===== config.mk =====
export PLATFORM = ihp-sg13g2
export DESIGN_NAME = countdown_alarm
export DESIGN_NICKNAME = d
export VERILOG_FILES = /design/src/rtl/countdown_alarm.sv
export SDC_FILE = /design/constraint.sdc
export NUM_CORES = 1
export LEC_CHECK = 0
export BUFFER_PORTS_ARGS = -buffer_cell sg13g2_buf_4
export CAP_MARGIN = 20
export CORE_ASPECT_RATIO = 0.75
export CORE_UTILIZATION = 25
export CTS_CLUSTER_DIAMETER = 40
export DETAILED_ROUTE_END_ITERATION = 12
export PLACE_DENSITY = 0.51
export SETUP_SLACK_MARGIN = 0.15
export SYNTH_ARGS = -nofsm -noshare
export SYNTH_HDL_FRONTEND = slang
export SYNTH_SLANG_ARGS = --single-unit

===== constraint.sdc =====
create_clock -name clock -period 1.3 [get_ports clock]
set_clock_uncertainty 0.05 [all_clocks]
set_input_delay 0.26 -clock clock [delete_from_list [all_inputs] [get_ports clock]]
set_output_delay 0.26 -clock clock [all_outputs]
set_load 0.05 [all_outputs]

===== src/rtl/countdown_alarm.sv =====
// countdown_alarm: downstream stage of the two-digit countdown timer.
// It watches the BCD digits and the run enable, and raises an alarm when an
// armed countdown reaches 00. During the alarm the displays flash and the
// buzzer sounds, until a fixed timeout or an acknowledge. After that it holds
// a steady "done" indication until a new non-zero value is loaded.
//
// Ports:
//   clock         system clock
//   reset         asynchronous, active-low reset
//   digit_ones    BCD ones digit (10-15 = blank)
//   digit_tens    BCD tens digit (10-15 = blank)
//   running       counter run enable
//   ack_n         raw active-low acknowledge pushbutton
//   l1, l2        ones / tens 7-segment outputs {a..g}, active-low, registered
//   buzzer        buzzer drive
//   alarm_active  high while in ALARM
//   done_led      high while in DONE
//
// Optional feature macro: COUNTDOWN_ALARM_TONE_EN
//   defined   -> buzzer = tone & flash_phase in ALARM (passive piezo)
//   undefined -> buzzer = flash_phase in ALARM (active buzzer), TONE_DIV unused
//
// state | meaning
// IDLE  | not armed, displays show digits
// ARMED | non-zero value seen while running, waiting for 00
// ALARM | flashing displays + buzzer, until timeout or ack
// DONE  | steady done indication until a new non-zero value is loaded
module countdown_alarm #(
  parameter int TICK_DIV   = 50000000,
  parameter int FLASH_DIV  = 12500000,
  parameter int ALARM_SECS = 10,
  parameter int TONE_DIV   = 25000
) (
  input  logic       clock,
  input  logic       reset,
  input  logic [3:0] digit_ones,
  input  logic [3:0] digit_tens,
  input  logic       running,
  input  logic       ack_n,
  output logic [6:0] l1,
  output logic [6:0] l2,
  output logic       buzzer,
  output logic       alarm_active,
  output logic       done_led
);

  localparam int TW = $clog2(TICK_DIV + 1);
  localparam int FW = $clog2(FLASH_DIV + 1);
  localparam int SW = $clog2(ALARM_SECS + 1);
  localparam logic [TW-1:0] TICK_LAST  = TW'(TICK_DIV - 1);
  localparam logic [FW-1:0] FLASH_LAST = FW'(FLASH_DIV - 1);
  localparam logic [SW-1:0] SEC_LAST   = SW'(ALARM_SECS - 1);
  localparam logic [6:0]    SEG_BLANK  = 7'b1111111;

  typedef enum logic [1:0] {IDLE, ARMED, ALARM, DONE} state_t;

  state_t        state, state_nxt;
  logic [TW-1:0] tick_cnt, tick_nxt;
  logic [FW-1:0] flash_cnt, flash_nxt;
  logic [SW-1:0] sec_cnt, sec_nxt;
  logic          flash_phase, phase_nxt;
  logic          ack_s1, ack_s2, ack_prev, ack_pulse;
  logic          valid, zero, tick_done, flash_done, sec_hit, blank;
  logic [6:0]    l1_nxt, l2_nxt;
  logic          buzzer_nxt;

  function automatic logic [6:0] seg_decode(input logic [3:0] d);
    case (d)
      4'd0:    seg_decode = 7'b0000001;
      4'd1:    seg_decode = 7'b1001111;
      4'd2:    seg_decode = 7'b0010010;
      4'd3:    seg_decode = 7'b0000110;
      4'd4:    seg_decode = 7'b1001100;
      4'd5:    seg_decode = 7'b0100100;
      4'd6:    seg_decode = 7'b0100000;
      4'd7:    seg_decode = 7'b0001101;
      4'd8:    seg_decode = 7'b0000000;
      4'd9:    seg_decode = 7'b0000100;
      default: seg_decode = SEG_BLANK;
    endcase
  endfunction

  // Button idles high, so the synchronizer resets to 1 to avoid a false edge.
  always_ff @(posedge clock or negedge reset) begin
    if (!reset) begin
      ack_s1    <= 1'b1;
      ack_s2    <= 1'b1;
      ack_prev  <= 1'b1;
      ack_pulse <= 1'b0;
    end else begin
      ack_s1    <= ack_n;
      ack_s2    <= ack_s1;
      ack_prev  <= ack_s2;
      ack_pulse <= ack_prev & ~ack_s2;
    end
  end

  assign valid      = (digit_ones < 4'd10) && (digit_tens < 4'd10);
  assign zero       = valid && (digit_ones == 4'd0) && (digit_tens == 4'd0);
  assign tick_done  = (tick_cnt == TICK_LAST);
  assign flash_done = (flash_cnt == FLASH_LAST);
  // Leave on the tick that would make the second count reach ALARM_SECS.
  assign sec_hit    = tick_done && (sec_cnt == SEC_LAST);

`ifdef COUNTDOWN_ALARM_TONE_EN
  localparam int NW = $clog2(TONE_DIV + 1);
  localparam logic [NW-1:0] TONE_LAST = NW'(TONE_DIV - 1);
  logic [NW-1:0] tone_cnt, tone_cnt_nxt;
  logic          tone, tone_nxt;
`endif

  always_comb begin
    state_nxt = state;
    case (state)
      IDLE:    if (running && valid && !zero) state_nxt = ARMED;
      ARMED:   if (zero) state_nxt = ALARM;
               else if (!valid) state_nxt = IDLE;
      ALARM:   if (ack_pulse || sec_hit) state_nxt = DONE;
      DONE:    if (valid && !zero) state_nxt = IDLE;
      default: state_nxt = IDLE;
    endcase
  end

  // Alarm timers run only while staying in ALARM; any other case (including
  // entry) leaves them cleared with the displays in the lit phase.
  always_comb begin
    tick_nxt  = '0;
    flash_nxt = '0;
    sec_nxt   = '0;
    phase_nxt = 1'b1;
`ifdef COUNTDOWN_ALARM_TONE_EN
    tone_cnt_nxt = '0;
    tone_nxt     = 1'b0;
`endif
    if (state == ALARM && state_nxt == ALARM) begin
      tick_nxt  = tick_done ? '0 : tick_cnt + 1'b1;
      sec_nxt   = tick_done ? sec_cnt + 1'b1 : sec_cnt;
      flash_nxt = flash_done ? '0 : flash_cnt + 1'b1;
      phase_nxt = flash_done ? ~flash_phase : flash_phase;
`ifdef COUNTDOWN_ALARM_TONE_EN
      tone_cnt_nxt = (tone_cnt == TONE_LAST) ? '0 : tone_cnt + 1'b1;
      tone_nxt     = (tone_cnt == TONE_LAST) ? ~tone : tone;
`endif
    end
  end

  always_comb begin
    blank  = (state_nxt == ALARM) && !phase_nxt;
    l1_nxt = blank ? SEG_BLANK : seg_decode(digit_ones);
    l2_nxt = blank ? SEG_BLANK : seg_decode(digit_tens);
`ifdef COUNTDOWN_ALARM_TONE_EN
    buzzer_nxt = (state_nxt == ALARM) && phase_nxt && tone_nxt;
`else
    buzzer_nxt = (state_nxt == ALARM) && phase_nxt;
`endif
  end

  always_ff @(posedge clock or negedge reset) begin
    if (!reset) begin
      state        <= IDLE;
      tick_cnt     <= '0;
      flash_cnt    <= '0;
      sec_cnt      <= '0;
      flash_phase  <= 1'b1;
      l1           <= SEG_BLANK;
      l2           <= SEG_BLANK;
      buzzer       <= 1'b0;
      alarm_active <= 1'b0;
      done_led     <= 1'b0;
    end else begin
      state        <= state_nxt;
      tick_cnt     <= tick_nxt;
      flash_cnt    <= flash_nxt;
      sec_cnt      <= sec_nxt;
      flash_phase  <= phase_nxt;
      l1           <= l1_nxt;
      l2           <= l2_nxt;
      buzzer       <= buzzer_nxt;
      alarm_active <= (state_nxt == ALARM);
      done_led     <= (state_nxt == DONE);
    end
  end

`ifdef COUNTDOWN_ALARM_TONE_EN
  always_ff @(posedge clock or negedge reset) begin
    if (!reset) begin
      tone_cnt <= '0;
      tone     <= 1'b0;
    end else begin
      tone_cnt <= tone_cnt_nxt;
      tone     <= tone_nxt;
    end
  end
`endif

endmodule


===== ihp-sg13g2_excerpts/config.mk =====
# Excerpt of ihp-sg13g2/config.mk
# The design's config.mk overrides what is set with ?=.
export DONT_USE_CELLS += \
sg13g2_lgcp_1 \
sg13g2_sighold \
sg13g2_slgcp_1 \
sg13g2_dfrbp_2
export IO_PLACER_V ?= Metal2
export IO_PLACER_H ?= Metal3
export MIN_ROUTING_LAYER    ?= Metal2
export MAX_ROUTING_LAYER    ?= Metal5

===== ihp-sg13g2_excerpts/tech.lef =====
# Excerpt of ihp-sg13g2/lef/sg13g2_tech.lef
LAYER Metal2
  TYPE ROUTING ;
  DIRECTION VERTICAL ;
  PITCH 0.48 ;
  WIDTH 0.20 ;
END Metal2
LAYER Metal3
  TYPE ROUTING ;
  DIRECTION HORIZONTAL ;
  PITCH 0.42 ;
  WIDTH 0.20 ;
END Metal3
LAYER Metal4
  TYPE ROUTING ;
  DIRECTION VERTICAL ;
  PITCH 0.48 ;
  WIDTH 0.20 ;
END Metal4
LAYER Metal5
  TYPE ROUTING ;
  DIRECTION HORIZONTAL ;
  PITCH 0.42 ;
  WIDTH 0.20 ;
END Metal5
# Excerpt of ihp-sg13g2/lef/sg13g2_stdcell.lef
SITE CoreSite
  CLASS CORE ;
  SIZE 0.48 BY 3.78 ;
END CoreSite

===== ihp-sg13g2_excerpts/setRC.tcl =====
# Excerpt of ihp-sg13g2/setRC.tcl
# kohm/um and pF/um, for estimates until the routed wires are extracted.
set_layer_rc -layer Metal2 -resistance 2.53519E-03 -capacitance 1.69121E-04
set_layer_rc -layer Metal3 -resistance 1.54329E-03 -capacitance 1.82832E-04
set_layer_rc -layer Metal4 -resistance 6.31424E-04 -capacitance 1.66454E-04
set_layer_rc -layer Metal5 -resistance 6.84051E-04 -capacitance 8.57431E-05
set_wire_rc -signal -resistance 2.07259E-03 -capacitance 1.73072E-04
set_wire_rc -clock -resistance 2.48603E-03 -capacitance 1.44812E-04

===== ihp-sg13g2_excerpts/cells.lib =====
/* Excerpt of the cell library that the flow read, with its values unchanged. It holds, for a
   selection of cell families, the type with the most total area after synthesis of run 1. Some
   cells of the worst setup path after layout of run 1 are included. Delay tables are given for some
   arcs of that path, cut to the rows and columns near its slews and loads. Of an arc's conditions,
   only those that set its delay on the path are kept. Other cells, attributes and tables are
   omitted. */
/* ihp-sg13g2/lib/sg13g2_stdcell_typ_1p20V_25C.lib */
library (sg13g2_stdcell_typ_1p20V_25C) {
  delay_model : table_lookup;
  capacitive_load_unit (1,pf);
  leakage_power_unit : "1pW";
  time_unit : "1ns";
  voltage_unit : "1V";
  nom_temperature : 25;
  nom_voltage : 1.2;
  operating_conditions (sg13g2_stdcell_typ_1p20V_25C) {
    process : 1;
    temperature : 25;
    voltage : 1.2;
  }
  lu_table_template (TIMING_DELAY_7x7ds1) {
    variable_1 : input_net_transition;
    variable_2 : total_output_net_capacitance;
  }
  cell (sg13g2_a21oi_2) {
    area : 14.5152;
    pin (Y) {
      direction : "output";
      function : "!((A1*A2)+B1)";
      timing () {
        related_pin : "A1";
        timing_sense : negative_unate;
        timing_type : combinational;
        cell_fall (TIMING_DELAY_7x7ds1) {
          index_1 ("0.0186, 0.0966");
          index_2 ("0.001, 0.0468");
          values ( \
            "0.0360945, 0.133629", \
            "0.0637239, 0.17566" \
          );
        }
      }
    }
    pin (A1) {
      direction : "input";
      capacitance : 0.00581304;
      rise_capacitance : 0.00575811;
      fall_capacitance : 0.00586796;
    }
    pin (A2) {
      direction : "input";
      capacitance : 0.00608028;
      rise_capacitance : 0.00617136;
      fall_capacitance : 0.0059892;
    }
    pin (B1) {
      direction : "input";
      capacitance : 0.00564011;
      rise_capacitance : 0.00578165;
      fall_capacitance : 0.00549856;
    }
  }
  cell (sg13g2_and4_1) {
    area : 14.5152;
    pin (X) {
      direction : "output";
      function : "(A*B*C*D)";
      timing () {
        related_pin : "C";
        timing_sense : positive_unate;
        timing_type : combinational;
        cell_rise (TIMING_DELAY_7x7ds1) {
          index_1 ("0.0186, 0.0966");
          index_2 ("0.001, 0.0234");
          values ( \
            "0.135677, 0.218892", \
            "0.163985, 0.247489" \
          );
        }
      }
    }
    pin (A) {
      direction : "input";
      capacitance : 0.00236977;
      rise_capacitance : 0.0023564;
      fall_capacitance : 0.00238314;
    }
    pin (B) {
      direction : "input";
      capacitance : 0.00249579;
      rise_capacitance : 0.00253026;
      fall_capacitance : 0.00246131;
    }
    pin (C) {
      direction : "input";
      capacitance : 0.00249119;
      rise_capacitance : 0.00253497;
      fall_capacitance : 0.00244741;
    }
    pin (D) {
      direction : "input";
      capacitance : 0.00249915;
      rise_capacitance : 0.00255237;
      fall_capacitance : 0.00244592;
    }
  }
  cell (sg13g2_buf_2) {
    area : 9.072;
    pin (X) {
      direction : "output";
      function : "A";
      timing () {
        related_pin : "A";
        timing_sense : positive_unate;
        timing_type : combinational;
        cell_rise (TIMING_DELAY_7x7ds1) {
          index_1 ("0.0186, 0.0966, 0.174, 0.3294");
          index_2 ("0.001, 0.0468");
          values ( \
            "0.0560683, 0.126202", \
            "0.0935084, 0.164723", \
            "0.117733, 0.190429", \
            "0.152792, 0.229717" \
          );
        }
      }
    }
    pin (A) {
      direction : "input";
      capacitance : 0.00261926;
      rise_capacitance : 0.002663;
      fall_capacitance : 0.00257552;
    }
  }
  cell (sg13g2_dfrbpq_1) {
    area : 48.9888;
    cell_leakage_power : 510.516;
    pin (Q) {
      direction : "output";
      function : "IQ";
      timing () {
        related_pin : "CLK";
        timing_sense : non_unate;
        timing_type : rising_edge;
        cell_rise (TIMING_DELAY_7x7ds1) {
          index_1 ("0.0186, 0.0966, 0.174");
          index_2 ("0.001, 0.0234, 0.039");
          values ( \
            "0.156312, 0.221556, 0.264872", \
            "0.193883, 0.259702, 0.303134", \
            "0.219552, 0.28525, 0.328671" \
          );
        }
      }
    }
    pin (CLK) {
      direction : "input";
      capacitance : 0.00276968;
      rise_capacitance : 0.00296935;
      fall_capacitance : 0.00253673;
    }
    pin (D) {
      direction : "input";
      capacitance : 0.00141962;
      rise_capacitance : 0.00140953;
      fall_capacitance : 0.00142972;
    }
    pin (RESET_B) {
      direction : "input";
      capacitance : 0.00508666;
      rise_capacitance : 0.00509659;
      fall_capacitance : 0.00507838;
    }
    ff (IQ,IQN) {
      clear : "RESET_B'";
      clocked_on : "CLK";
      next_state : "D";
    }
  }
  cell (sg13g2_inv_1) {
    area : 5.4432;
    cell_leakage_power : 63.0032;
    pin (Y) {
      direction : "output";
      function : "!(A)";
    }
    pin (A) {
      direction : "input";
      capacitance : 0.00286745;
      rise_capacitance : 0.0029192;
      fall_capacitance : 0.00281571;
    }
  }
  cell (sg13g2_nand4_1) {
    area : 10.8864;
    cell_leakage_power : 91.5718;
    pin (Y) {
      direction : "output";
      function : "!(A*B*C*D)";
    }
    pin (A) {
      direction : "input";
      capacitance : 0.00287103;
      rise_capacitance : 0.00290247;
      fall_capacitance : 0.00283958;
    }
    pin (B) {
      direction : "input";
      capacitance : 0.00301034;
      rise_capacitance : 0.00310698;
      fall_capacitance : 0.00291369;
    }
    pin (C) {
      direction : "input";
      capacitance : 0.00302907;
      rise_capacitance : 0.00313842;
      fall_capacitance : 0.00291972;
    }
    pin (D) {
      direction : "input";
      capacitance : 0.00299934;
      rise_capacitance : 0.00312127;
      fall_capacitance : 0.00287742;
    }
  }
  cell (sg13g2_nor2_1) {
    area : 7.2576;
    cell_leakage_power : 82.9235;
    pin (Y) {
      direction : "output";
      function : "!(A+B)";
    }
    pin (A) {
      direction : "input";
      capacitance : 0.00304068;
      rise_capacitance : 0.00301218;
      fall_capacitance : 0.00306918;
    }
    pin (B) {
      direction : "input";
      capacitance : 0.00291906;
      rise_capacitance : 0.00299277;
      fall_capacitance : 0.00284534;
    }
  }
  cell (sg13g2_xor2_1) {
    area : 14.5152;
    cell_leakage_power : 184.817;
    pin (X) {
      direction : "output";
      function : "(A^B)";
      timing () {
        related_pin : "A";
        timing_sense : positive_unate;
        timing_type : combinational;
        when : "!B";
        cell_rise (TIMING_DELAY_7x7ds1) {
          index_1 ("0.174, 0.3294, 0.6408");
          index_2 ("0.001, 0.0234");
          values ( \
            "0.133612, 0.266107", \
            "0.170334, 0.302101", \
            "0.222817, 0.356297" \
          );
        }
      }
    }
    pin (A) {
      direction : "input";
      capacitance : 0.00574527;
      rise_capacitance : 0.00581365;
      fall_capacitance : 0.00567688;
    }
    pin (B) {
      direction : "input";
      capacitance : 0.00513561;
      rise_capacitance : 0.00521677;
      fall_capacitance : 0.00505445;
    }
  }
}

* The excerpt's cells in the synthesized netlist of run 1
Cells by type:
- dfrbpq_1 | count 78, total area 3821.1 µm²
- nor2_1 | count 64, total area 464.5 µm²
- xor2_1 | count 28, total area 406.4 µm²
- nand4_1 | count 19, total area 206.8 µm²
- inv_1 | count 28, total area 152.4 µm²
- and4_1 | count 5, total area 72.6 µm²
- buf_2 | count 4, total area 36.3 µm²
- other types (21) | count 166, total area 1745.3 µm²
- total | count 392, total area 6905.4 µm²

* Slew, load and delay along the final worst setup path of run 1
Extracted parasitics: loads include the wires, and delays are computed at the effective capacitance, not at the whole load.
Start of the path: kind register -> register, clock arrival at the launching flip-flop 0.2893 ns
Arcs:
- dfrbpq_1 | timing arc CLK to Q, transitions rise to rise, input wire delay 0.0000 ns, input transition 0.0270 ns, fanout 2, load 0.0068 pF, arc delay 0.1772 ns, output arrival 0.4665 ns
- and4_1 | timing arc C to X, transitions rise to rise, input wire delay 0.0000 ns, input transition 0.0380 ns, fanout 2, load 0.0094 pF, arc delay 0.1739 ns, output arrival 0.6404 ns
- nand4_1 | timing arc A to Y, transitions rise to fall, input wire delay 0.0001 ns, input transition 0.0613 ns, fanout 1, load 0.0098 pF, arc delay 0.1428 ns, output arrival 0.7834 ns
- nor4_2 | timing arc D to Y, transitions fall to rise, input wire delay 0.0002 ns, input transition 0.1410 ns, fanout 2, load 0.0135 pF, arc delay 0.1744 ns, output arrival 0.9580 ns
- xor2_1 | timing arc A to X, transitions rise to rise, input wire delay 0.0003 ns, input transition 0.1784 ns, fanout 3, load 0.0178 pF, arc delay 0.2341 ns, output arrival 1.1923 ns
- buf_2 | timing arc A to X, transitions rise to rise, input wire delay 0.0003 ns, input transition 0.1792 ns, fanout 5, load 0.0193 pF, arc delay 0.1479 ns, output arrival 1.3405 ns
- buf_2 | timing arc A to X, transitions rise to rise, input wire delay 0.0001 ns, input transition 0.0540 ns, fanout 2, load 0.0166 pF, arc delay 0.0970 ns, output arrival 1.4376 ns
- a21oi_2 | timing arc A1 to Y, transitions rise to fall, input wire delay 0.0002 ns, input transition 0.0449 ns, fanout 1, load 0.0040 pF, arc delay 0.0522 ns, output arrival 1.4900 ns
At the end point: arrival time 1.4900 ns, data required time 1.4191 ns, path slack -0.0709 ns

==> impl_metrics.ini, run 1 <==
[layout]
nNetsFinal = 569
post_route_cells_drive_above_1_share_pct = 28.6
diodes = 0
fill_cells = 1658
synthToLayoutAreaGrowth_pct = 40.0

[route]
viasPerCell = 5.62
dr.pass1.iters = 4
wirelength_microns = 12300
vias = 3206
drt_iter0_drc = 122
antenna_left = 0
drc = 0
wl_per_cell_microns = 21.6

[placed_design]
post-place-ws_ns = -0.114
gp_congestion = 0.490
dp_hpwl_microns = 8900
io_buffer_count = 28

[synthesis]
synth_area_sq_mm = 0.00691
ys_ff_latch = 78
syn_avg_cell_area_sq_um = 17.6
synth_top_area_share_pct = 55.3
seq_area_frac_synth_pct = 55.3
yosys_warnings = 1
synth_cells = 392
synth_nets = 404
synth_cell_type_count = 28
synth.area.top_cells = dfrbpq_1 55%, nor2_1 6.7%, xor2_1 5.9%, xnor2_1 5.5%, nand4_1 3.0%
yosys.area.top_type = dfrbpq_1

[job]
cap_violations = 0

[die]
die_w_microns = 227
fp.dieArea_sq_mm = 0.0406
tap_cells = 0
core_sq_mm = 0.0268
die_y_microns = 179
pin_count = 29
initial_utilization_pct = 25.8
rows = 37

[pwr]
p_leak_nw = 1140
vdd.ir_drop.worst_v = 0.00636
p_total_mw = 6.32
comb_power_share_pct = 4.3
clkPwrFrac_pct = 43.6
power_switching_mw = 0.981
power_density_mw_per_mm2 = 654
switching_share_pct = 15.5
p_seq_share_pct = 52.1
p_int_mw = 5.34

[clocking]
clock_sinks = 78
clock_path_buffers = 2
clk_latency_ns = 0.29
postCtsHoldBufs = 0
cts_tree = built
htreeDepth = 4
path_clk_slew_ns = 0.03
cts-root-buf = buf_8
cts_made_buffers = 17

[sta]
slew_headroom_pct = 90.9
clock.fmax_mhz = 729
setup_tns_ns = -1.25
drv_fanout = 1
setup_viol = 41
finalWorstSetupSlack_ns = -0.0709
fin_crit_ns = 1.37
worstMarginPinSlew_ns = 0.227
rsz0062_at_grt = true
final_hold_viol_count = 0
fin_crit_sh_pct = 105
drv_slew = 0

[hold_path]
hold_path_class = input pin to flip-flop

[grt]
grt_max_degree = 17
grt.overflow.total = 0
antenna_found_initial = 0
track_usage_pct = 4.25
grt_pass1_vias = 3384
grt_pass1_wl_microns = 20200

[critical_path]
critical_path_buf_inv_count = 2
cp_max_fo = 5
critPathTopFamily = simple AND/OR/NAND/NOR gates
crit_path_end_kind = flip-flop
crit_chain = and4_1 > nand4_1 > nor4_2 > xor2_1 > buf_2 > buf_2 > a21oi_2
worstSetupStartpointType = flip-flop
path_common_cell = buf_2
path_class = flip-flop to flip-flop
slowest_delay_ns = 0.23
required_ns = 1.42
crit_slowest_cell = xor2_1
crit_arrival_ns = 1.49

[outcome]
violations = max-fanout violations, negative setup slack
outcome = finished with violations
## cells by family after synthesis
group	share of synthesized area, %
AND/OR/NAND/NOR	23.3
AO/OA/AOI/OAI	5.62
buffers and inverters	4.44
XOR/XNOR	11.4
flip-flops	55.3
## area by class of cell
type / count / area, sq um / share of cell area, %
inverter: 28 / 152 / 1.58
clock buffer: 30 / 844 / 8.73
timing repair buffer: 162 / 1690 / 17.5
multi-input combinational: 270 / 3130 / 32.4
clock inverter: 2 / 10.9 / 0.113
sequential: 78 / 3840 / 39.7
## path summary, 6_finish.rpt
path                               start            end  slack (ns)  cells after the start
max                        flash_cnt[13]          l2[5]       -0.07                      7
min                                ack_n         ack_s1        0.04                      2
max reg2reg                flash_cnt[13]          l2[5]       -0.07                      7
min reg2reg                       ack_s1         ack_s2        0.14                      0
max in group asynchronous          reset    tick_cnt[7]        0.67                      3
min in group asynchronous          reset  flash_cnt[16]        0.14                      1
## per-stage QoR
stage	cell area, sq um	util [%]	hold slack [ns]	std cells
2_1_floorplan	6980	-	0.134	392
3_3_place_gp	8080	30.2	0.135	512
3_5_place_dp	8080	30.2	0.137	512
4_1_cts	9430	35.2	0.0215	560
5_1_grt	9670	36.1	0.0131	570
6_report	9670	36.1	0.0381	570
## state kept, by name, indices dropped and copies added, names as in the netlist
signal        count
ack_s1            1
ack_pulse         1
done_led          1
tick_cnt         26
alarm_active      1
flash_cnt        24
l2                7
buzzer            1
l1                7
ack_prev          1
ack_s2            1
flash_phase       1
sec_cnt           4
state             2
## Yosys cell counts, drive strengths merged
cell type	n
or4	5
xnor2	26
nand2	25
nor3	5
o21ai	10
buf	16
or2	6
a22oi	5
and4	5
nor2	64
nand2b	4
inv	28
dfrbpq	78
a221oi	8
nand3b	2
nand3	16
nor4	16
xor2	28
and3	2
nor2b	2
nand4	19
or3	1
and2	7
a21oi	14
## routing by layer
layer,track usage (%),routed length (microns),vias to the layer above,share of wire [%]
Metal1,-,-,1752,-
Metal2,9.77,6240,1423,51
Metal3,7.45,5880,31,48
Metal4,0,175,0,1.4
Metal5,0,0,-,0
## cell usage in the layout, fill, tap and decap left out, types with 5 or more instances in the layout
master and n:
buf_1 108, dfrbpq_1 69, nor2_2 45, inv_1 30, buf_4 29, xor2_1 28, xnor2_1 26, nand2_1 22
buf_2 22, nor2_1 19, nand4_1 19, buf_8 17, nand3_1 16, buf_16 16, nor4_2 12, a21oi_1 10
o21ai_1 10, dfrbpq_2 9, a221oi_1 8, and2_1 6, or2_1 6, and4_1 5, or4_1 5, a22oi_1 5
## power by group through the flow
| stage | clock network (mW) | registers (mW) | logic (mW) |
|---|---|---|---|
| floorplan | 0 | 3.33 | 0.125 |
| global placement | 0 | 3.33 | 0.262 |
| detailed placement | 0 | 3.33 | 0.263 |
| CTS | 2.81 | 3.30 | 0.271 |
| global route | 2.90 | 3.30 | 0.294 |
| finish | 2.76 | 3.30 | 0.269 |
## what timing repair did
action | in CTS | in global routing
gates resized for setup | 68 | 35
pin swaps | 45 | 22
endpoints found under the setup margin | 73 | 73
setup buffers | 16 | 10
(Power assumes the default switching activity.)
==> run 2: changes to the inputs <==
Settings changed: PLACE_DENSITY 0.51 to 0.49.
Clock period 1.3 ns to 1.4 ns, I/O delays scaled along.
==> impl_metrics.ini, run 2 (synthesis gave the netlist of run 1 again) <==
[critical_path]
worstSetupStartpointType = flip-flop
cp_max_fo = 8
crit_slowest_cell = or4_1
slowest_delay_ns = 0.27
path_class = flip-flop to flip-flop
crit_path_end_kind = flip-flop
required_ns = 1.50
path_common_cell = or4_1
crit_chain = or4_1 > or4_1 > or4_1 > and2_1 > buf_4 > a221oi_1
crit_arrival_ns = 1.50

[pwr]
comb_power_share_pct = 4.1
power_density_mw_per_mm2 = 620
vdd.ir_drop.worst_v = 0.00536
p_leak_nw = 1140
power_switching_mw = 0.930
switching_share_pct = 15.8
p_int_mw = 4.96
clkPwrFrac_pct = 43.9
p_seq_share_pct = 52.0
p_total_mw = 5.89

[die]
fp.dieArea_sq_mm = 0.0406
initial_utilization_pct = 25.8
die_y_microns = 179
die_w_microns = 227
rows = 37
pin_count = 29
core_sq_mm = 0.0268
tap_cells = 0

[sta]
final_hold_viol_count = 0
rsz0062_at_grt = true
drv_slew = 0
clock.fmax_mhz = 715
setup_viol = 0
worstMarginPinSlew_ns = 0.233
drv_fanout = 1
fin_crit_sh_pct = 99.9
fin_crit_ns = 1.40
slew_headroom_pct = 90.7

[clocking]
path_clk_slew_ns = 0.03
cts_made_buffers = 17
cts_tree = built
clock_path_buffers = 2
postCtsHoldBufs = 0
clock_sinks = 78
cts-root-buf = buf_8
htreeDepth = 4
clk_latency_ns = 0.30

[route]
drt_iter0_drc = 148
wirelength_microns = 12700
vias = 3207
antenna_left = 0
dr.pass1.iters = 4
viasPerCell = 5.74
drc = 0
wl_per_cell_microns = 22.7

[layout]
fill_cells = 1699
post_route_cells_drive_above_1_share_pct = 27.9
nNetsFinal = 558
multi_input_area_sq_mm = 0.00310
layout_commonest_cell = buf_1
top_register = tick_cnt
final_core_util_pct = 35.5
final_cell_mix = 101 x buf_1, 68 x dfrbpq_1, 48 x nor2_2
diodes = 0
seqCellArea_sq_mm = 0.00384
synthToLayoutAreaGrowth_pct = 37.6
largest_reg_flops = 26
top_regs = tick_cnt x26, flash_cnt x24

[placed_design]
dp_hpwl_microns = 8840
gp_congestion = 0.489
io_buffer_count = 28

[grt]
grt_max_degree = 17
antenna_found_initial = 0
grt_pass1_vias = 3361
grt.overflow.total = 0
grt_pass1_wl_microns = 20600
track_usage_pct = 4.40

[job]
cap_violations = 0

[hold_path]
hold_path_class = input pin to flip-flop

[outcome]
violations = max-fanout violations
outcome = finished with violations
[run 2: cell count changes in the layout (fill, tap and decap cells not counted), moves of 3 or more]
cell / before / now
buf_1: 108 / 101
nor2_2: 45 / 48
nor2_1: 19 / 16
buf_8: 17 / 12
nor4_1: 4 / 7
buf_2: 22 / 17
buf_4: 29 / 35
nor4_2: 12 / 9
[run 2: metrics by stage]
stage                     instance area [sq um]  worst slack (ns)  hold WS, ns  setup TNS, ns  instances
after detailed placement                   7900           -0.0535        0.134        -0.0596        487
final                                      9500           0.00210       0.0507              0        559
after global routing                       9500           -0.0907       0.0271          -3.43        559
after floorplan                            6950            0.0388        0.134              0        392
after CTS                                  9300            0.0132       0.0393              0        539
after global placement                     7900          -0.00899        0.134        -0.0111        487
[run 2: per-layer routing]
layer   wire, microns  up-vias  GRT usage [%]  part of all wire, %
Metal2           6830     1455           11.0                   54
Metal1              -     1716              -                    -
Metal3           5760       36           7.04                   45
Metal5              0        -              0                    0
Metal4            128        0              0                  1.0
[run 2: final cells by class]
class / count / share of cell area (%)
repair buffers: 151 / 16.4
inverters: 28 / 1.60
multi-input cells: 270 / 32.6
clock inverters: 2 / 0.115
clock buffers: 30 / 8.88
flip-flops and latches: 78 / 40.4
[run 2: repair_timing]
action                     in CTS  in global routing
setup buffers                  20                 20
pin swaps                      74                 29
gates resized for setup        80                 15
setup endpoints to repair      73                 73
[run 2: worst paths after layout]
path,startpoint,end,slack (ns),cells after the start
worst max-delay path,tick_cnt[8],l1[1],0.002,6
worst min-delay path,ack_n,ack_s1,0.05,2
worst max register to register,tick_cnt[8],l1[1],0.002,6
worst min register to register,ack_s1,ack_s2,0.14,0
max in group asynchronous,reset,tick_cnt[14],0.71,3
min in group asynchronous,reset,l1[0],0.15,1
[run 2: worst max-delay path: cells and delay by family, from the launching register on]
family	cells	cell delay, ns
and+or+nand+nor	4	0.78
AOI/OAI and AO/OA	1	0.14
DFF	1	0.17
buffers and inverters	1	0.10
[run 2: power by group through the flow]
stage / Combinational (mW) / Clock, mW / Sequential, mW
after floorplan: 0.115 / 0 / 3.09
after global placement: 0.238 / 0 / 3.09
after detailed placement: 0.238 / 0 / 3.09
after CTS: 0.245 / 2.64 / 3.06
after global routing: 0.265 / 2.73 / 3.06
final: 0.241 / 2.59 / 3.06
==> run 3: changes to the inputs <==
Settings changed: CORE_MARGIN set to 24, PLACE_DENSITY 0.49 to 0.51.
Clock period 1.4 ns to 1.2 ns, I/O delays scaled along.
==> impl_metrics.ini, run 3 (synthesis gave the netlist of run 1 again) <==
[sta]
fin_crit_ns = 1.39
slew_headroom_pct = 91.2
worstMarginPinSlew_ns = 0.222
drv_slew = 0
drv_fanout = 1
final_hold_viol_count = 0
clock.fmax_mhz = 722
rsz0062_at_grt = true
worst_hold_slack_ns = 0.143
finalWorstSetupSlack_ns = -0.185
fin_crit_sh_pct = 115
setup_viol = 72

[grt]
antenna_found_initial = 0
grt_use_metal4_pct = 0
grt.overflow.total = 0
grt_pass1_wl_microns = 20700
metal3_usage_pct = 6.21
grt_pass1_vias = 3465
grt_max_degree = 17
track_usage_pct = 3.84
metal2_usage_pct = 9.53
busiest_layer = Metal2

[placed_design]
gp_congestion = 0.476
io_buffer_count = 28
dp_hpwl_microns = 9120
placed_area_sq_mm = 0.00820

[critical_path]
crit_arrival_ns = 1.49
required_ns = 1.31
cp_max_fo = 8
crit_path_end_kind = flip-flop
path_class = flip-flop to flip-flop
worstSetupStartpointType = flip-flop

[clocking]
clk_latency_ns = 0.30
path_clk_slew_ns = 0.03
cts_tree = built
htreeDepth = 4
clock_sinks = 78
clock_path_buffers = 2
cts-root-buf = buf_8
cts_made_buffers = 17

[layout]
diodes = 0
final_cell_mix = 117 x buf_1, 69 x dfrbpq_1, 46 x nor2_2
post_route_cells_drive_above_1_share_pct = 28.3
layout_commonest_cell = buf_1
finalInstanceArea_sq_mm = 0.00975
top_register = tick_cnt
nNetsFinal = 579
final_core_util_pct = 36.4
top_regs = tick_cnt x26, flash_cnt x24
synthToLayoutAreaGrowth_pct = 41.3
largest_reg_flops = 26
fill_cells = 1694

[pwr]
p_total_mw = 6.85
p_leak_nw = 1130
p_seq_share_pct = 52.1
power_density_mw_per_mm2 = 702
switching_share_pct = 15.4
comb_power_share_pct = 4.3
power_switching_mw = 1.06
vdd.ir_drop.worst_v = 0.0442
clkPwrFrac_pct = 43.6
p_int_mw = 5.79

[route]
wl_per_cell_microns = 21.5
dr.pass1.iters = 4
drt_iter0_drc = 308
antenna_left = 0
viasPerCell = 5.47
drc = 0
vias = 3170
wirelength_microns = 12500

[hold_path]
hold_path_class = flip-flop to flip-flop

[die]
initial_utilization_pct = 25.8
tap_cells = 0
core_sq_mm = 0.0268
fp.dieArea_sq_mm = 0.0460
rows = 37
die_w_microns = 240
pin_count = 29
die_y_microns = 192

[outcome]
violations = max-fanout violations, negative setup slack
outcome = finished with violations

[job]
cap_violations = 0
run 3: cell types whose count changed in the layout (fill, tap and decap cells not counted), moves of 2 or more:
| cell | delta |
|---|---|
| buf_1 | +16 |
| buf_8 | +4 |
| buf_2 | +3 |
| buf_4 | -3 |
| nor4_1 | -3 |
| nor4_2 | +3 |
| nor2_1 | +2 |
| nor2_2 | -2 |
run 3: routing by layer:
metal	up-vias	wire, microns
Metal5	-	0
Metal4	0	126
Metal3	29	5540
Metal2	1380	6810
Metal1	1761	-
run 3: repair_timing:
item | in CTS | in global routing
endpoints found under the hold margin | 1 | 0
cloned | 0 | 0
setup buffers | 9 | 12
endpoints found under the setup margin | 73 | 73
pin swaps | 61 | 12
resized for setup | 70 | 26
hold buffers | 1 | 0
run 3: worst max-delay path, cell delays in order, from the launching register on:
cell and delay [ns]:
dfrbpq_1 0.18, and4_1 0.17, nand4_1 0.15, nor4_2 0.23
xor2_1 0.13, buf_2 0.12, buf_8 0.09, a221oi_1 0.13
run 3: final timing paths:
check / endpoint / slack (ns) / depth (start not counted) / from
setup / recovery: l1[2] / -0.19 / 7 / flash_cnt[11]
hold / removal: ack_s2 / 0.14 / 0 / ack_s1
setup reg to reg: l1[2] / -0.19 / 7 / flash_cnt[11]
hold reg to reg: ack_s2 / 0.14 / 0 / ack_s1
max in group asynchronous: ack_pulse / 0.64 / 3 / reset
min in group asynchronous: l1[5] / 0.16 / 2 / reset
run 3: cell type report:
class | count | area (sq um) | share of cell area, %
Sequential cell | 78 | 3840 | 39.3
Multi-Input combinational cell | 270 | 3140 | 32.2
Timing Repair Buffer | 172 | 1770 | 18.2
Clock buffer | 30 | 844 | 8.65
Inverter | 28 | 152 | 1.56
Clock inverter | 2 | 10.9 | 0.112
run 3: power by group through the flow:
stage | clock network (mW) | logic (mW) | registers (mW)
3_3_place_gp | 0 | 0.285 | 3.60
5_1_grt | 3.18 | 0.322 | 3.57
6_report | 2.98 | 0.294 | 3.57
2_1_floorplan | 0 | 0.135 | 3.60
3_5_place_dp | 0 | 0.287 | 3.60
4_1_cts | 3.04 | 0.298 | 3.57
run 3: through the flow:
| stage | worst slack, ns | TNS [ns] | cells |
|---|---|---|---|
| after detailed placement | -0.251 | -10.36 | 526 |
| after CTS | -0.235 | -10.04 | 568 |
| after global routing | -0.320 | -16.71 | 580 |
| final | -0.185 | -8.83 | 580 |
| after global placement | -0.211 | -7.94 | 526 |
| after floorplan | -0.161 | -4.43 | 392 |
